### src/rtl/hsv_param_sched.sv
// hsv_param_sched
// Frame-synchronous parameter controller for the HSV adjust stage. Host writes
// land in shadow registers. A commit arms the block, and the live outputs only
// change on the next accepted start-of-frame beat. Optional ramp mode walks the
// sat/val gain/loss bytes toward their targets by RAMP_STEP per frame.
//
// Ports:
//   clk, reset          pixel clock, asynchronous active-high reset
//   wr_en/wr_addr/wr_data  host writes: 0=ctrl 1=hue 2=sat 3=val 4=commit
//                          (commit: bit0=go, bit1=ramp mode)
//   in_valid/in_ready/in_user  snooped HSV stage input handshake + user field
//   isp_ctrl, isp_hue_offset, isp_sat_gain_loss, isp_val_gain_loss  live values
//   pending             commit armed, waiting for SOF
//   busy                ramp in progress
module hsv_param_sched #(
    parameter int unsigned RAMP_STEP = 8,
    parameter int unsigned SOF_BIT   = 0
) (
    input  logic        clk,
    input  logic        reset,
    input  logic        wr_en,
    input  logic [2:0]  wr_addr,
    input  logic [15:0] wr_data,
    input  logic        in_valid,
    input  logic        in_ready,
    input  logic [7:0]  in_user,
    output logic [15:0] isp_ctrl,
    output logic [15:0] isp_hue_offset,
    output logic [15:0] isp_sat_gain_loss,
    output logic [15:0] isp_val_gain_loss,
    output logic        pending,
    output logic        busy
);

    typedef enum logic [1:0] {IDLE, ARMED, RAMP} state_t;

    localparam logic [8:0] STEP9   = 9'(RAMP_STEP);
    localparam logic [2:0] SOF_IDX = 3'(SOF_BIT);

    state_t      state, state_nxt;
    logic [15:0] sh_ctrl, sh_hue, sh_sat, sh_val;
    logic [15:0] tgt_sat, tgt_val;
    logic        ramp_mode;

    logic        sof, commit;
    logic        apply, take_direct, take_step, busy_nxt, step_done;
    logic [15:0] sat_t, val_t, sat_step, val_step;
    logic        unused_user;

    assign unused_user = ^in_user;

    assign sof    = in_valid & in_ready & in_user[SOF_IDX];
    assign commit = wr_en & (wr_addr == 3'd4) & wr_data[0];

    // One step of a byte toward its target; a move that would reach or cross
    // the target lands exactly on it, so the byte never wraps.
    function automatic logic [7:0] step_byte(input logic [7:0] cur, input logic [7:0] tgt);
        logic [8:0] diff;
        logic [7:0] res;
        diff = '0;
        res  = tgt;
        if (cur < tgt) begin
            diff = {1'b0, tgt} - {1'b0, cur};
            if (diff > STEP9) res = cur + STEP9[7:0];
        end else if (cur > tgt) begin
            diff = {1'b0, cur} - {1'b0, tgt};
            if (diff > STEP9) res = cur - STEP9[7:0];
        end
        return res;
    endfunction

    // On the arming SOF the new targets come straight from the shadows, so
    // the first ramp step can be taken on that same beat.
    assign sat_t    = (state == ARMED) ? sh_sat : tgt_sat;
    assign val_t    = (state == ARMED) ? sh_val : tgt_val;
    assign sat_step = {step_byte(isp_sat_gain_loss[15:8], sat_t[15:8]),
                       step_byte(isp_sat_gain_loss[7:0],  sat_t[7:0])};
    assign val_step = {step_byte(isp_val_gain_loss[15:8], val_t[15:8]),
                       step_byte(isp_val_gain_loss[7:0],  val_t[7:0])};
    assign step_done = (sat_step == sat_t) && (val_step == val_t);

    always_ff @(posedge clk or posedge reset) begin
        if (reset) state <= IDLE;
        else       state <= state_nxt;
    end

    always_comb begin
        state_nxt   = state;
        busy_nxt    = busy;
        apply       = 1'b0;
        take_direct = 1'b0;
        take_step   = 1'b0;
        unique case (state)
            IDLE: begin
                if (commit) state_nxt = ARMED;
            end
            ARMED: begin
                if (sof) begin
                    apply = 1'b1;
                    if (ramp_mode) begin
                        take_step = 1'b1;
                        busy_nxt  = !step_done;
                        state_nxt = step_done ? IDLE : RAMP;
                    end else begin
                        take_direct = 1'b1;
                        busy_nxt    = 1'b0;
                        state_nxt   = IDLE;
                    end
                end
            end
            RAMP: begin
                // A re-arm takes precedence; that SOF is not used for a step.
                if (commit) begin
                    state_nxt = ARMED;
                end else if (sof) begin
                    take_step = 1'b1;
                    if (step_done) begin
                        busy_nxt  = 1'b0;
                        state_nxt = IDLE;
                    end
                end
            end
            default: state_nxt = IDLE;
        endcase
    end

    always_ff @(posedge clk or posedge reset) begin
        if (reset) begin
            sh_ctrl           <= '0;
            sh_hue            <= '0;
            sh_sat            <= '0;
            sh_val            <= '0;
            tgt_sat           <= '0;
            tgt_val           <= '0;
            ramp_mode         <= 1'b0;
            busy              <= 1'b0;
            isp_ctrl          <= '0;
            isp_hue_offset    <= '0;
            isp_sat_gain_loss <= '0;
            isp_val_gain_loss <= '0;
        end else begin
            if (wr_en) begin
                case (wr_addr)
                    3'd0:    sh_ctrl <= wr_data;
                    3'd1:    sh_hue  <= wr_data;
                    3'd2:    sh_sat  <= wr_data;
                    3'd3:    sh_val  <= wr_data;
                    default: ;
                endcase
            end
            if (commit) ramp_mode <= wr_data[1];
            if (apply) begin
                isp_ctrl       <= sh_ctrl;
                isp_hue_offset <= sh_hue;
                tgt_sat        <= sh_sat;
                tgt_val        <= sh_val;
            end
            if (take_direct) begin
                isp_sat_gain_loss <= sh_sat;
                isp_val_gain_loss <= sh_val;
            end
            if (take_step) begin
                isp_sat_gain_loss <= sat_step;
                isp_val_gain_loss <= val_step;
            end
            busy <= busy_nxt;
        end
    end

    assign pending = (state == ARMED);

endmodule

### config.mk
export PLATFORM = ihp-sg13g2
export DESIGN_NAME = hsv_param_sched
export DESIGN_NICKNAME = d
export VERILOG_FILES = /design/src/rtl/hsv_param_sched.sv
export SDC_FILE = /design/constraint.sdc
export NUM_CORES = 1
export LEC_CHECK = 0
export BUFFER_PORTS_ARGS = -buffer_cell sg13g2_buf_4
export CAP_MARGIN = 20
export CORE_UTILIZATION = 40
export DETAILED_ROUTE_END_ITERATION = 7
export MAX_ROUTING_LAYER = Metal4
export SETUP_SLACK_MARGIN = 0.15
export SYNTH_ARGS = -nofsm -noshare
export SYNTH_HDL_FRONTEND = slang
export SYNTH_SLANG_ARGS = --single-unit
### constraint.sdc
create_clock -name clk -period 9.1 [get_ports clk]
set_clock_uncertainty 0.1 [all_clocks]
set_input_delay 0.455 -clock clk [delete_from_list [all_inputs] [get_ports clk]]
set_output_delay 0.455 -clock clk [all_outputs]
set_load 0.02 [all_outputs]
Word level (Yosys, flattened, before mapping). Index checks and enable logic that the tools add are counted.

ROM bits: 0. Logic and storage cells: 121. Memories kept: 0. Bits in registers: 164. RAM bits: 0. Latch bits: 0.

Reductions and logical operators: 12. Div/mod/pow operators: 0. Shift operators: 0. Magnitude comparators: 16. $mul: 0. $add $sub $neg: 16. Bitwise gates (word level): 4. Equal/unequal tests: 15. Mux-type cells: 45.

Operators by type and width (number): 8-bit two-way mux (16); 16-bit two-way mux (6); 9-bit by 4-bit greater-than comparator with 1-bit output, second input constant (8); 8-bit by 8-bit subtractor with 9-bit output (8); 8-bit by 4-bit adder with 8-bit output, second input constant (4); 16-bit == test (2); 8-bit greater-than comparator (4); 8-bit less-than comparator (4); 8-bit by 4-bit subtractor with 8-bit output, second input constant (4); 2-bit two-way mux (7); 1-bit two-way mux (13); 2-bit != test, second input constant (4); 2-bit AND reduction (4); 3-bit by 2-bit == test with 1-bit output, second input constant (2); 3-bit != test, second input constant (2); 2-bit one-hot mux with 3 select lines (1); 5-bit AND reduction (1); 1-bit bitwise AND (4); 1-bit one-hot mux with 2 select lines (2); 4-bit AND reduction (1); 2-bit nonzero test (2); 3-bit by 1-bit == test with 1-bit output, second input constant (1); 3-bit == test, second input constant (1); 3-bit logical NOT (1); 6 further kinds (6).

Logic depth before layout (Yosys ltp). Gate-level depths: netlist (run 1).

Word-level depth: 13. Mapped depth: 22.

Least setup slack after synthesis (run 1). Ideal clock, no wire load.

Path type: flip-flop to flip-flop. Start point: register state[1]. End point: register busy. Path buffers: 7. Clock period less this slack: 2.633 ns. Library setup time: 0.119 ns. Arrival time: 2.414 ns. Slack: 6.467 ns. Cell stages (with the launch flop): 22. Cell sequence: dfrbpq_1 > nand2b_2 > buf_16 > inv_16 > buf_16 > buf_16 > buf_16 > buf_8 > mux2_1 > a221oi_1 > a221oi_1 > a21oi_1 > mux2_1 > nor4_2 > o21ai_1 > buf_4 > a221oi_1 > and4_1 > and4_1 > buf_2 > nand3_1 > a21o_1.

Word-level cells in the longest chain between the ends: 13. Elaborated cells between the ends (all ways): 57.

Ends and longest elaborated chain: start: declaration (RTL line 40) `state_t state, state_nxt;`; start signal: assignment (RTL line 84) `else state <= state_nxt;`; 2-bit by 1-bit == test with 1-bit output (RTL line 74, 75, 93); 16-bit two-way mux (on tied branches) (RTL line 74, 75); 8-bit by 8-bit subtractor with 9-bit output (RTL line 66) `diff = {1'b0, cur} - {1'b0, tgt};`; 9-bit by 4-bit greater-than comparator with 1-bit output (RTL line 67) `if (diff > STEP9) res = cur - STEP9[7:0];`; 8-bit two-way mux (RTL line 67); 8-bit two-way mux (RTL line 65) `end else if (cur > tgt) begin`; 8-bit two-way mux (RTL line 62) `if (cur < tgt) begin`; 16-bit == test (RTL line 80) `assign step_done = (sat_step == sat_t) && (val_step == val_t);`; 1-bit logical AND (RTL line 80); 1-bit logical NOT (RTL line 102) `busy_nxt = !step_done;`; 1-bit two-way mux (RTL line 100) `if (ramp_mode) begin`; 1-bit two-way mux (RTL line 98) `if (sof) begin`; 1-bit one-hot mux with 2 select lines (RTL line 93) `unique case (state)`; end signal: assignment (RTL line 166) `busy <= busy_nxt;`; end: declaration (RTL line 32) `output logic busy`.

Several ways; a longest one is shown, not always the timed one. The select of a mux whose other input is x is not followed. A chain may end at the register's enable or synchronous reset.

Worst setup path in the final report (run 1). Ends and elaborated chain as after synthesis.

==> results of run 1 <==
-- through the flow --
| stage | setup slack [ns] | cells | util [%] | total power [W] |
|---|---|---|---|---|
| finish | 5.19 | 1660 | 43.6 | 0.00472 |
| global route | 4.92 | 1660 | 43.6 | 0.00502 |
| CTS | 5.22 | 1660 | 43.6 | 0.00470 |
| detailed placement | 5.21 | 1607 | 41.0 | 0.00392 |
| global placement | 5.28 | 1607 | 41.0 | 0.00387 |
| floorplan | 5.55 | 1610 | - | 0.00346 |
-- kinds of logic (layout without fill, tap and decap cells) --
| logic type | Yosys count | after routing | synth area share (%) |
|---|---|---|---|
| flops | 164 | 164 | 34.2 |
| mux | 188 | 188 | 14.7 |
| xor+xnor | 54 | 54 | 3.34 |
| compound gates | 386 | 386 | 17.3 |
| buf+inv | 291 | 341 | 10.7 |
| simple gates | 527 | 527 | 19.8 |
-- report_power, final --
group / total [W] / switching [W] / internal [W]
logic: 0.00246 / 0.00145 / 0.00101
clock network: 0.000769 / 0.000245 / 0.000522
registers: 0.00149 / 0.000169 / 0.00132
total: 0.00472 / 0.00186 / 0.00285
-- sequential cells by signal (all words and copies together), names as in the netlist --
register and cells:
isp_hue_offset 16, tgt_val 16, sh_ctrl 16, sh_hue 16, sh_val 16, isp_val_gain_loss 16
state 2, ramp_mode 1, sh_sat 16, busy 1, isp_ctrl 16, tgt_sat 16
isp_sat_gain_loss 16
-- cell usage in the layout (no fill, tap or decap), drive strengths merged, types with 44 or more instances in the layout --
| cell | Yosys | final |
|---|---|---|
| buf | 216 | 262 |
| mux2 | 186 | 186 |
| dfrbpq | 164 | 164 |
| o21ai | 157 | 157 |
| nand2 | 133 | 133 |
| nor2 | 105 | 105 |
| a21oi | 81 | 81 |
| inv | 75 | 79 |
| a22oi | 64 | 64 |
| a221oi | 54 | 54 |
| xnor2 | 47 | 47 |
| nor2b | 44 | 44 |
| nor3 | 44 | 44 |
-- critical path, delay by kind of cell, from the launching register on --
| family | cells | cell delay [ns] |
|---|---|---|
| mux | 1 | 0.26 |
| simple gates | 4 | 0.79 |
| xor+xnor | 1 | 0.12 |
| compound gates | 7 | 1.21 |
| buf+inv | 6 | 1.13 |
| flops | 1 | 0.18 |
-- per-layer routing --
layer | wire (um) | global-route usage, % | up-vias
Metal4 | 1790 | 0.196 | 0
Metal1 | - | - | 5805
Metal3 | 23400 | 14.1 | 346
Metal5 | 0 | - | -
Metal2 | 25200 | 20.3 | 5463
-- cell type report --
cell class,count,area (um2),share of cell area (%)
clock inverter,4,21.8,0.0866
clock buffer,49,1500,5.98
sequential,164,8030,32.0
multi-input combinational,1155,12900,51.5
timing repair buffer,213,2200,8.75
inverter,75,437,1.74
-- worst paths after layout --
check / start / end / slack (ns)
worst min-delay path: wr_data[5] / sh_val[5] / 0.17
worst max-delay path: state[1] / busy / 5.19
min in group asynchronous: reset / isp_hue_offset[8] / 0.34
max in group asynchronous: reset / isp_sat_gain_loss[7] / 7.53
worst max register to register: state[1] / busy / 5.19
worst min register to register: state[0] / state[0] / 0.21
==> flow_summary.toml, run 1 <==
[detailed_routing]
wirelength_um = 50400
drt_iter0_markers = 642
vias_per_cell = 7.00
wl_per_cell_um = 30.3
first_pass_iters = 5
post-route-drc-count = 0
vias = 11614
ant_nets = 0

[worst_hold_path]
hold_path.class = "in -> reg"
whs_path_depth = 3

[worst_setup_path]
critPathMaxStageDelay_ns = 0.33
required_ns = 9.25
cp-start-kind = "register"
crit_path_end_kind = "register"
r2r_cells = 19
critPathKind = "reg -> reg"
worstPathArrival_ns = 4.06
cp_cell_sequence = "nand2b_2 -> inv_16 -> buf_1 -> buf_1 -> buf_1 -> buf_1 -> mux2_1 -> a221oi_1 -> a21oi_2 -> xnor2_1 -> a221oi_1 -> a21o_1 -> a221oi_1 -> buf_1 -> o21ai_1 -> and4_1 -> and4_1 -> nand3_1 -> a21o_1"
slowest_stage = "a221oi_1"
path_max_fanout = 8
cpMostUsedCell = "buf_1"

[timing]
max_freq_mhz = 256
setup_tns_ns = 0
rsz0062_at_grt = "false"
fin_crit_sh_pct = 42.9
slew_headroom_pct = 80.5
hold-worst-slack_ns = 0.165
worst_pin_slew_ns = 0.489
finalCriticalPeriod_ns = 3.91
drv_fanout = 1
drv_slew = 0
final_hold_viol_count = 0
finalSetupViolations = 0

[cells_and_area]
antenna_cells = 0
layout.nets = 1690
drive_gt1_share_pct = 9.82
fin_area_um2 = 25100
fillCellCount = 3469
area_delta_synth_final_pct = 7.04

[placement]
hpwl_um = 39800
gp_congestion = 0.654
place.port_buffers = 90
placed_area_um2 = 23600

[logic_synthesis]
ys_types = 39
synth_area_leaders = "dfrbpq_1 (34%), mux2_1 (14%), o21ai_1 (6.1%), buf_1 (4.5%), nand2_1 (4.0%)"
synth-seq-cells = 164
postSynthCellCount = 1610
syn_area_um2 = 23500
yosysSeqAreaShare_pct = 34.2
synth_top_cell_by_area = "dfrbpq_1"
synth_nets = 1642
synth.most_common_cell = "mux2_1"
ys_top_cells_by_count = "mux2_1 (182), dfrbpq_1 (164), o21ai_1 (157), buf_1 (145), nand2_1 (131)"
syn_avg_cell_area_um2 = 14.6
yosysWarnings = 1
synth.top_cell.area_share_pct = 34.2
synthFlopType = "dfrbpq_1"

[floorplanning]
tap_cells = 0
die_y_um = 277
initial_core_util_pct = 40.8
core-area_um2 = 57600
die_area_um2 = 76900
ios = 98
die_w_um = 277
rows = 63

[global_routing]
grt_pass1_vias = 11675
grt_usage_pct = 11.7
grt_pass1_wl_um = 78600
antenna_found_initial = 0
grt_max_degree = 17
grt_overflow = 0

[clock_tree]
cts_root_buffer = "buf_8"
cts_setup_buffers = 0
cts.path.max_buffers = 3
cts-htree-levels = 5
clkTransAtPathRegs_ns = 0.03
cts_tree = "built"
cts.sinks = 164
clock_latency_ns = 0.37
cts_resized = 0
cts_hold_buf = 0
cts_buffers = 49

[pwr]
power_density_nw_per_um2 = 188
ir_drop_mv = 2.92
p_leak_nw = 2180

[status]
violations = "fanout limit"
status = "complete, but fails checks"

[run]
max_cap_viol_count = 0
No activity file was read; power rests on OpenSTA's default activity.
==> run 2, diff against run 1 <==
==> constraint.sdc (replaced) <==
create_clock -name clk -period 3.23 [get_ports clk]
set_clock_uncertainty 0.1 [all_clocks]
set_input_delay 0.1615 -clock clk [delete_from_list [all_inputs] [get_ports clk]]
set_output_delay 0.1615 -clock clk [all_outputs]
set_load 0.02 [all_outputs]
==> flow_summary.toml, run 2 (same netlist as run 1, synthesis figures left out) <==
[clock_tree]
clkTransAtPathRegs_ns = 0.03
cts.path.max_buffers = 3
clock_latency_ns = 0.37
cts.sinks = 164
cts_buffers = 49
cts-htree-levels = 5
cts_root_buffer = "buf_8"
cts_tree = "built"

[detailed_routing]
post-route-drc-count = 0
first_pass_iters = 5
drt_iter0_markers = 918
wirelength_um = 51900
ant_nets = 0
vias = 12104
wl_per_cell_um = 29.7
vias_per_cell = 6.93

[global_routing]
grt_max_degree = 17
grt_pass1_vias = 12044
antenna_found_initial = 0
grt_usage_pct = 12.0
grt_pass1_wl_um = 80800
grt_overflow = 0

[worst_setup_path]
crit_path_end_kind = "register"
required_ns = 3.38
setup.worst_path.start = "state[1]"
critPathMaxStageDelay_ns = 0.23
r2r-start = "state[1]"
cp_cell_sequence = "nand2b_2 -> buf_1 -> buf_2 -> buf_1 -> mux2_1 -> a21oi_1 -> o21ai_1 -> a21o_1 -> nand4_1 -> nor4_2 -> buf_2 -> o21ai_1 -> nor4_1 -> and4_1 -> and4_2 -> nand3_1 -> a21o_1"
path_max_fanout = 8
endpoint = "busy"
critPathKind = "reg -> reg"
cp-start-kind = "register"
reg2reg_to = "busy"
r2r_cells = 17
r2r_slack_ns = 0.29
slowest_stage = "and4_2"
worstPathArrival_ns = 3.10

[timing]
worst_pin_slew_ns = 0.477
setup_tns_ns = 0
max_freq_mhz = 340
finalSetupViolations = 0
drv_fanout = 1
drv_slew = 0
slew_headroom_pct = 81.0
fin_crit_sh_pct = 91.1
finalCriticalPeriod_ns = 2.94
rsz0062_at_grt = "false"
final_hold_viol_count = 0

[status]
status = "complete, but fails checks"
violations = "fanout limit"

[pwr]
p_leak_nw = 2140
ir_drop_mv = 22.0
power_density_nw_per_um2 = 529
power.internal_w = 0.00834
p_clk_share_pct = 15.7
seqPwrFrac_pct = 30.5
power.total_w = 0.0138
power.share.combinational_pct = 53.7
switchingPower_w = 0.00545
switching_share_pct = 39.5

[floorplanning]
initial_core_util_pct = 40.8
die_w_um = 277
core-area_um2 = 57600
tap_cells = 0
ios = 98
die_y_um = 277
rows = 63
die_area_um2 = 76900

[placement]
hpwl_um = 40400
place_inst = 1630
gp_congestion = 0.644
place.port_buffers = 90

[cells_and_area]
regArea_um2 = 8030
layout_common_cells = "mux2_1 (174), dfrbpq_1 (164), buf_1 (164)"
multiInputGateArea_um2 = 13000
antenna_cells = 0
layout.nets = 1776
final_common_cell = "mux2_1"
area_delta_synth_final_pct = 11.1
fin_cells = 1746
fillCellCount = 3411
drive_gt1_share_pct = 11.9

[run]
max_cap_viol_count = 0

[worst_hold_path]
hold_path.class = "in -> reg"
## run 2: changes by cell type in the layout (fill, tap and decap cells not counted), sizes merged
cell         change
dlygate4sd3     +19
buf             +67
## run 2: final cells by class
class | instances | share of cell area, %
inverters | 75 | 1.68
clock inverters | 4 | 0.0834
repair buffers | 299 | 11.9
multi-input cells | 1155 | 49.8
flip-flops and latches | 164 | 30.8
clock buffers | 49 | 5.76
## run 2: per-layer routing
| layer | wire length, um | global-route usage (%) | vias to the layer above | share of wire, % |
|---|---|---|---|---|
| Metal2 | 25400 | 21.0 | 5655 | 49 |
| Metal4 | 2670 | 0.280 | 0 | 5.1 |
| Metal3 | 23800 | 14.3 | 469 | 46 |
| Metal1 | - | - | 5980 | - |
| Metal5 | 0 | - | - | 0 |
## run 2: repair_timing
item / 4_1_cts / 5_1_grt
setup buffers: 5 / 39
endpoints found under the setup margin: 2 / 10
resized for setup: 3 / 31
hold buffers: 19 / 0
endpoints found under the hold margin: 71 / 0
pin swaps: 5 / 27
## run 2: how the worst min path moves through the flow
| stage | slack [ns] | from | to | cells after the start |
|---|---|---|---|---|
| after global routing | 0.02 | wr_addr[1] | sh_val[13] | 4 |
| after CTS | 0.03 | wr_addr[1] | sh_val[13] | 4 |
| final | 0.03 | wr_addr[1] | sh_val[13] | 4 |
| after detailed placement | 0.20 | state[0] | state[0] | 1 |
| after global placement | 0.19 | sh_val[14] | tgt_val[14] | 2 |
| after floorplan | 0.16 | wr_data[10] | sh_sat[10] | 2 |
## run 2: metrics by stage
step	setup slack, ns	cell area [um2]	hold slack (ns)	utilization, %
2_1_floorplan	0.597	23500	0.157	-
3_3_place_gp	0.0719	23800	0.193	41.3
3_5_place_dp	0.0261	23800	0.199	41.3
4_1_cts	0.132	25700	0.0266	44.6
5_1_grt	0.0909	26100	0.0247	45.3
6_report	0.287	26100	0.0327	45.3
## run 2: worst max-delay path, delay by kind of cell, from the launching register on
kind	cells	cell delay, ns
AO/OA/AOI/OAI	5	0.62
buffers and inverters	4	0.61
flip-flops	1	0.17
multiplexers	1	0.18
AND/OR/NAND/NOR	7	1.15
## run 2: power groups by stage
stage	clock network, W	registers, W	logic (W)
floorplan	0	0.00413	0.00561
global placement	0	0.00422	0.00678
detailed placement	0	0.00423	0.00692
CTS	0.00217	0.00421	0.00700
global route	0.00227	0.00430	0.00811
finish	0.00217	0.00421	0.00741
==> run 3, diff against run 2 <==
==> constraint.sdc (replaced) <==
create_clock -name clk -period 2.4 [get_ports clk]
set_clock_uncertainty 0.1 [all_clocks]
set_input_delay 0.12 -clock clk [delete_from_list [all_inputs] [get_ports clk]]
set_output_delay 0.12 -clock clk [all_outputs]
set_load 0.02 [all_outputs]
==> flow_summary.toml, run 3 (same netlist as run 1, synthesis figures left out) <==
[status]
status = "complete, but fails checks"
violations = "fanout limit, setup timing"

[floorplanning]
die_w_um = 277
rows = 63
core-area_um2 = 57600
tap_cells = 0
ios = 98
initial_core_util_pct = 40.8
die_y_um = 277
die_area_um2 = 76900

[global_routing]
grt_pass1_vias = 13552
grt_max_degree = 17
use_metal3_pct = 15.9
busiest_layer = "Metal2"
use_metal4_pct = 0.302
grt_usage_pct = 13.5
antenna_found_initial = 0
grt_overflow = 0
metal2_usage_pct = 23.6
grt_pass1_wl_um = 90500

[detailed_routing]
routed-wl-metal3_um = 26200
wirelength_um = 57600
post-route-drc-count = 0
ant_nets = 0
vias_per_cell = 6.32
vias = 13446
drt_iter0_markers = 883
first_pass_iters = 5
wl_per_cell_um = 27.0
route.layer.metal2.wl_um = 28700
wl_metal4_um = 2690

[cells_and_area]
layout_common_cells = "buf_1 (480), mux2_1 (175), dfrbpq_1 (164)"
drive_gt1_share_pct = 13.8
antenna_cells = 0
final_common_cell = "buf_1"
fillCellCount = 3323
layout.nets = 2159
area_delta_synth_final_pct = 25.7

[timing]
drv_fanout = 1
max_freq_mhz = 364
worst_pin_slew_ns = 0.637
fin_crit_sh_pct = 115
fin_ws_ns = -0.350
slew_headroom_pct = 74.6
drv_slew = 0
finalCriticalPeriod_ns = 2.75
rsz0062_at_grt = "true"
final_hold_viol_count = 0
finalSetupViolations = 32

[placement]
hpwl_um = 45700
place.port_buffers = 90
gp_congestion = 0.648
place_ws_ns = -0.465

[pwr]
p_clk_share_pct = 13.9
power_density_nw_per_um2 = 713
switchingPower_w = 0.00814
ir_drop_mv = 25.8
seqPwrFrac_pct = 26.6
p_leak_nw = 1950
power.total_w = 0.0211
power.internal_w = 0.0129
power.share.combinational_pct = 59.5
switching_share_pct = 38.6

[worst_hold_path]
hold_path.class = "in -> reg"

[run]
max_cap_viol_count = 0

[clock_tree]
cts.sinks = 164
cts-htree-levels = 5
clock_latency_ns = 0.37
cts.path.max_buffers = 3
cts_tree = "built"
clkTransAtPathRegs_ns = 0.03
cts_root_buffer = "buf_8"
cts_buffers = 49

[worst_setup_path]
worstPathArrival_ns = 2.90
r2r_slack_ns = -0.35
critPathMaxStageDelay_ns = 0.22
path_max_fanout = 6
cp-start-kind = "register"
critPathKind = "reg -> reg"
required_ns = 2.55
slowest_stage = "o21ai_1"
crit_path_end_kind = "register"
cp_cell_sequence = "nand2b_2 -> buf_8 -> inv_16 -> buf_16 -> buf_1 -> o21ai_1 -> nand2_1 -> buf_1 -> mux2_1 -> mux2_1 -> a21oi_1 -> a221oi_1 -> nand3b_1 -> o21ai_1 -> and4_1 -> and4_1 -> nand3_1 -> a21o_1"
[run 3: changes by cell type in the layout (fill, tap and decap cells not counted), moves of 8 or more]
cell | before | now
nor2_2 | 5 | 13
buf_2 | 19 | 60
nor2_1 | 100 | 92
buf_8 | 35 | 48
buf_1 | 164 | 480
[run 3: final timing paths]
path / startpoint / end / cells past startpoint
worst min register to register: sh_val[1] / tgt_val[1] / 2
worst max-delay path: state[1] / busy / 18
worst max register to register: state[1] / busy / 18
worst min-delay path: in_valid / tgt_sat[5] / 5
max in group asynchronous: reset / sh_hue[2] / 6
min in group asynchronous: reset / isp_hue_offset[10] / 3
[run 3: area by class of cell]
type / instances / area [um2] / area share [%]
Clock buffer: 49 / 1500 / 5.09
Clock inverter: 4 / 21.8 / 0.0737
Inverter: 75 / 439 / 1.49
Multi-Input combinational cell: 1155 / 13100 / 44.4
Sequential cell: 164 / 8030 / 27.2
Timing Repair Buffer: 682 / 6420 / 21.7
[run 3: power groups by stage]
stage	logic [W]	registers [W]	clock network [W]
after floorplan	0.00758	0.00556	0
after global placement	0.0110	0.00560	0
after detailed placement	0.0112	0.00562	0
after CTS	0.0122	0.00561	0.00294
after global routing	0.0136	0.00571	0.00306
final	0.0125	0.00561	0.00292
[run 3: timing repair]
action,in CTS,in global routing
gates resized for setup,77,9
hold buffers,22,0
pin swaps,65,20
setup buffers,50,4
endpoints found under the setup margin,34,34
endpoints found under the hold margin,70,0
[run 3: worst max-delay path: cells and delay by family (launching register included)]
kind / cells / cell delay [ns]
AND/OR/NAND/NOR: 6 / 0.88
AO/OA/AOI/OAI: 5 / 0.73
buffers and inverters: 5 / 0.45
multiplexers: 2 / 0.30
flip-flops: 1 / 0.17
[run 3: per-layer routing]
metal / up-vias / part of all wire, %
Metal1: 6765 / -
Metal2: 6217 / 50
Metal3: 464 / 45
Metal5: - / 0
Metal4: 0 / 4.7
[run 3: stage by stage]
step	setup TNS [ns]	instance area, um2	utilization, %	hold WS, ns	std cells
after floorplan	-0.294	23600	-	0.116	1610
after global placement	-5.22	26700	46.4	0.192	2000
after detailed placement	-7.01	26700	46.4	0.201	2000
after CTS	-5.63	29500	51.1	0.0881	2125
after global routing	-12.60	29500	51.3	0.125	2129
final	-6.50	29500	51.3	0.0904	2129
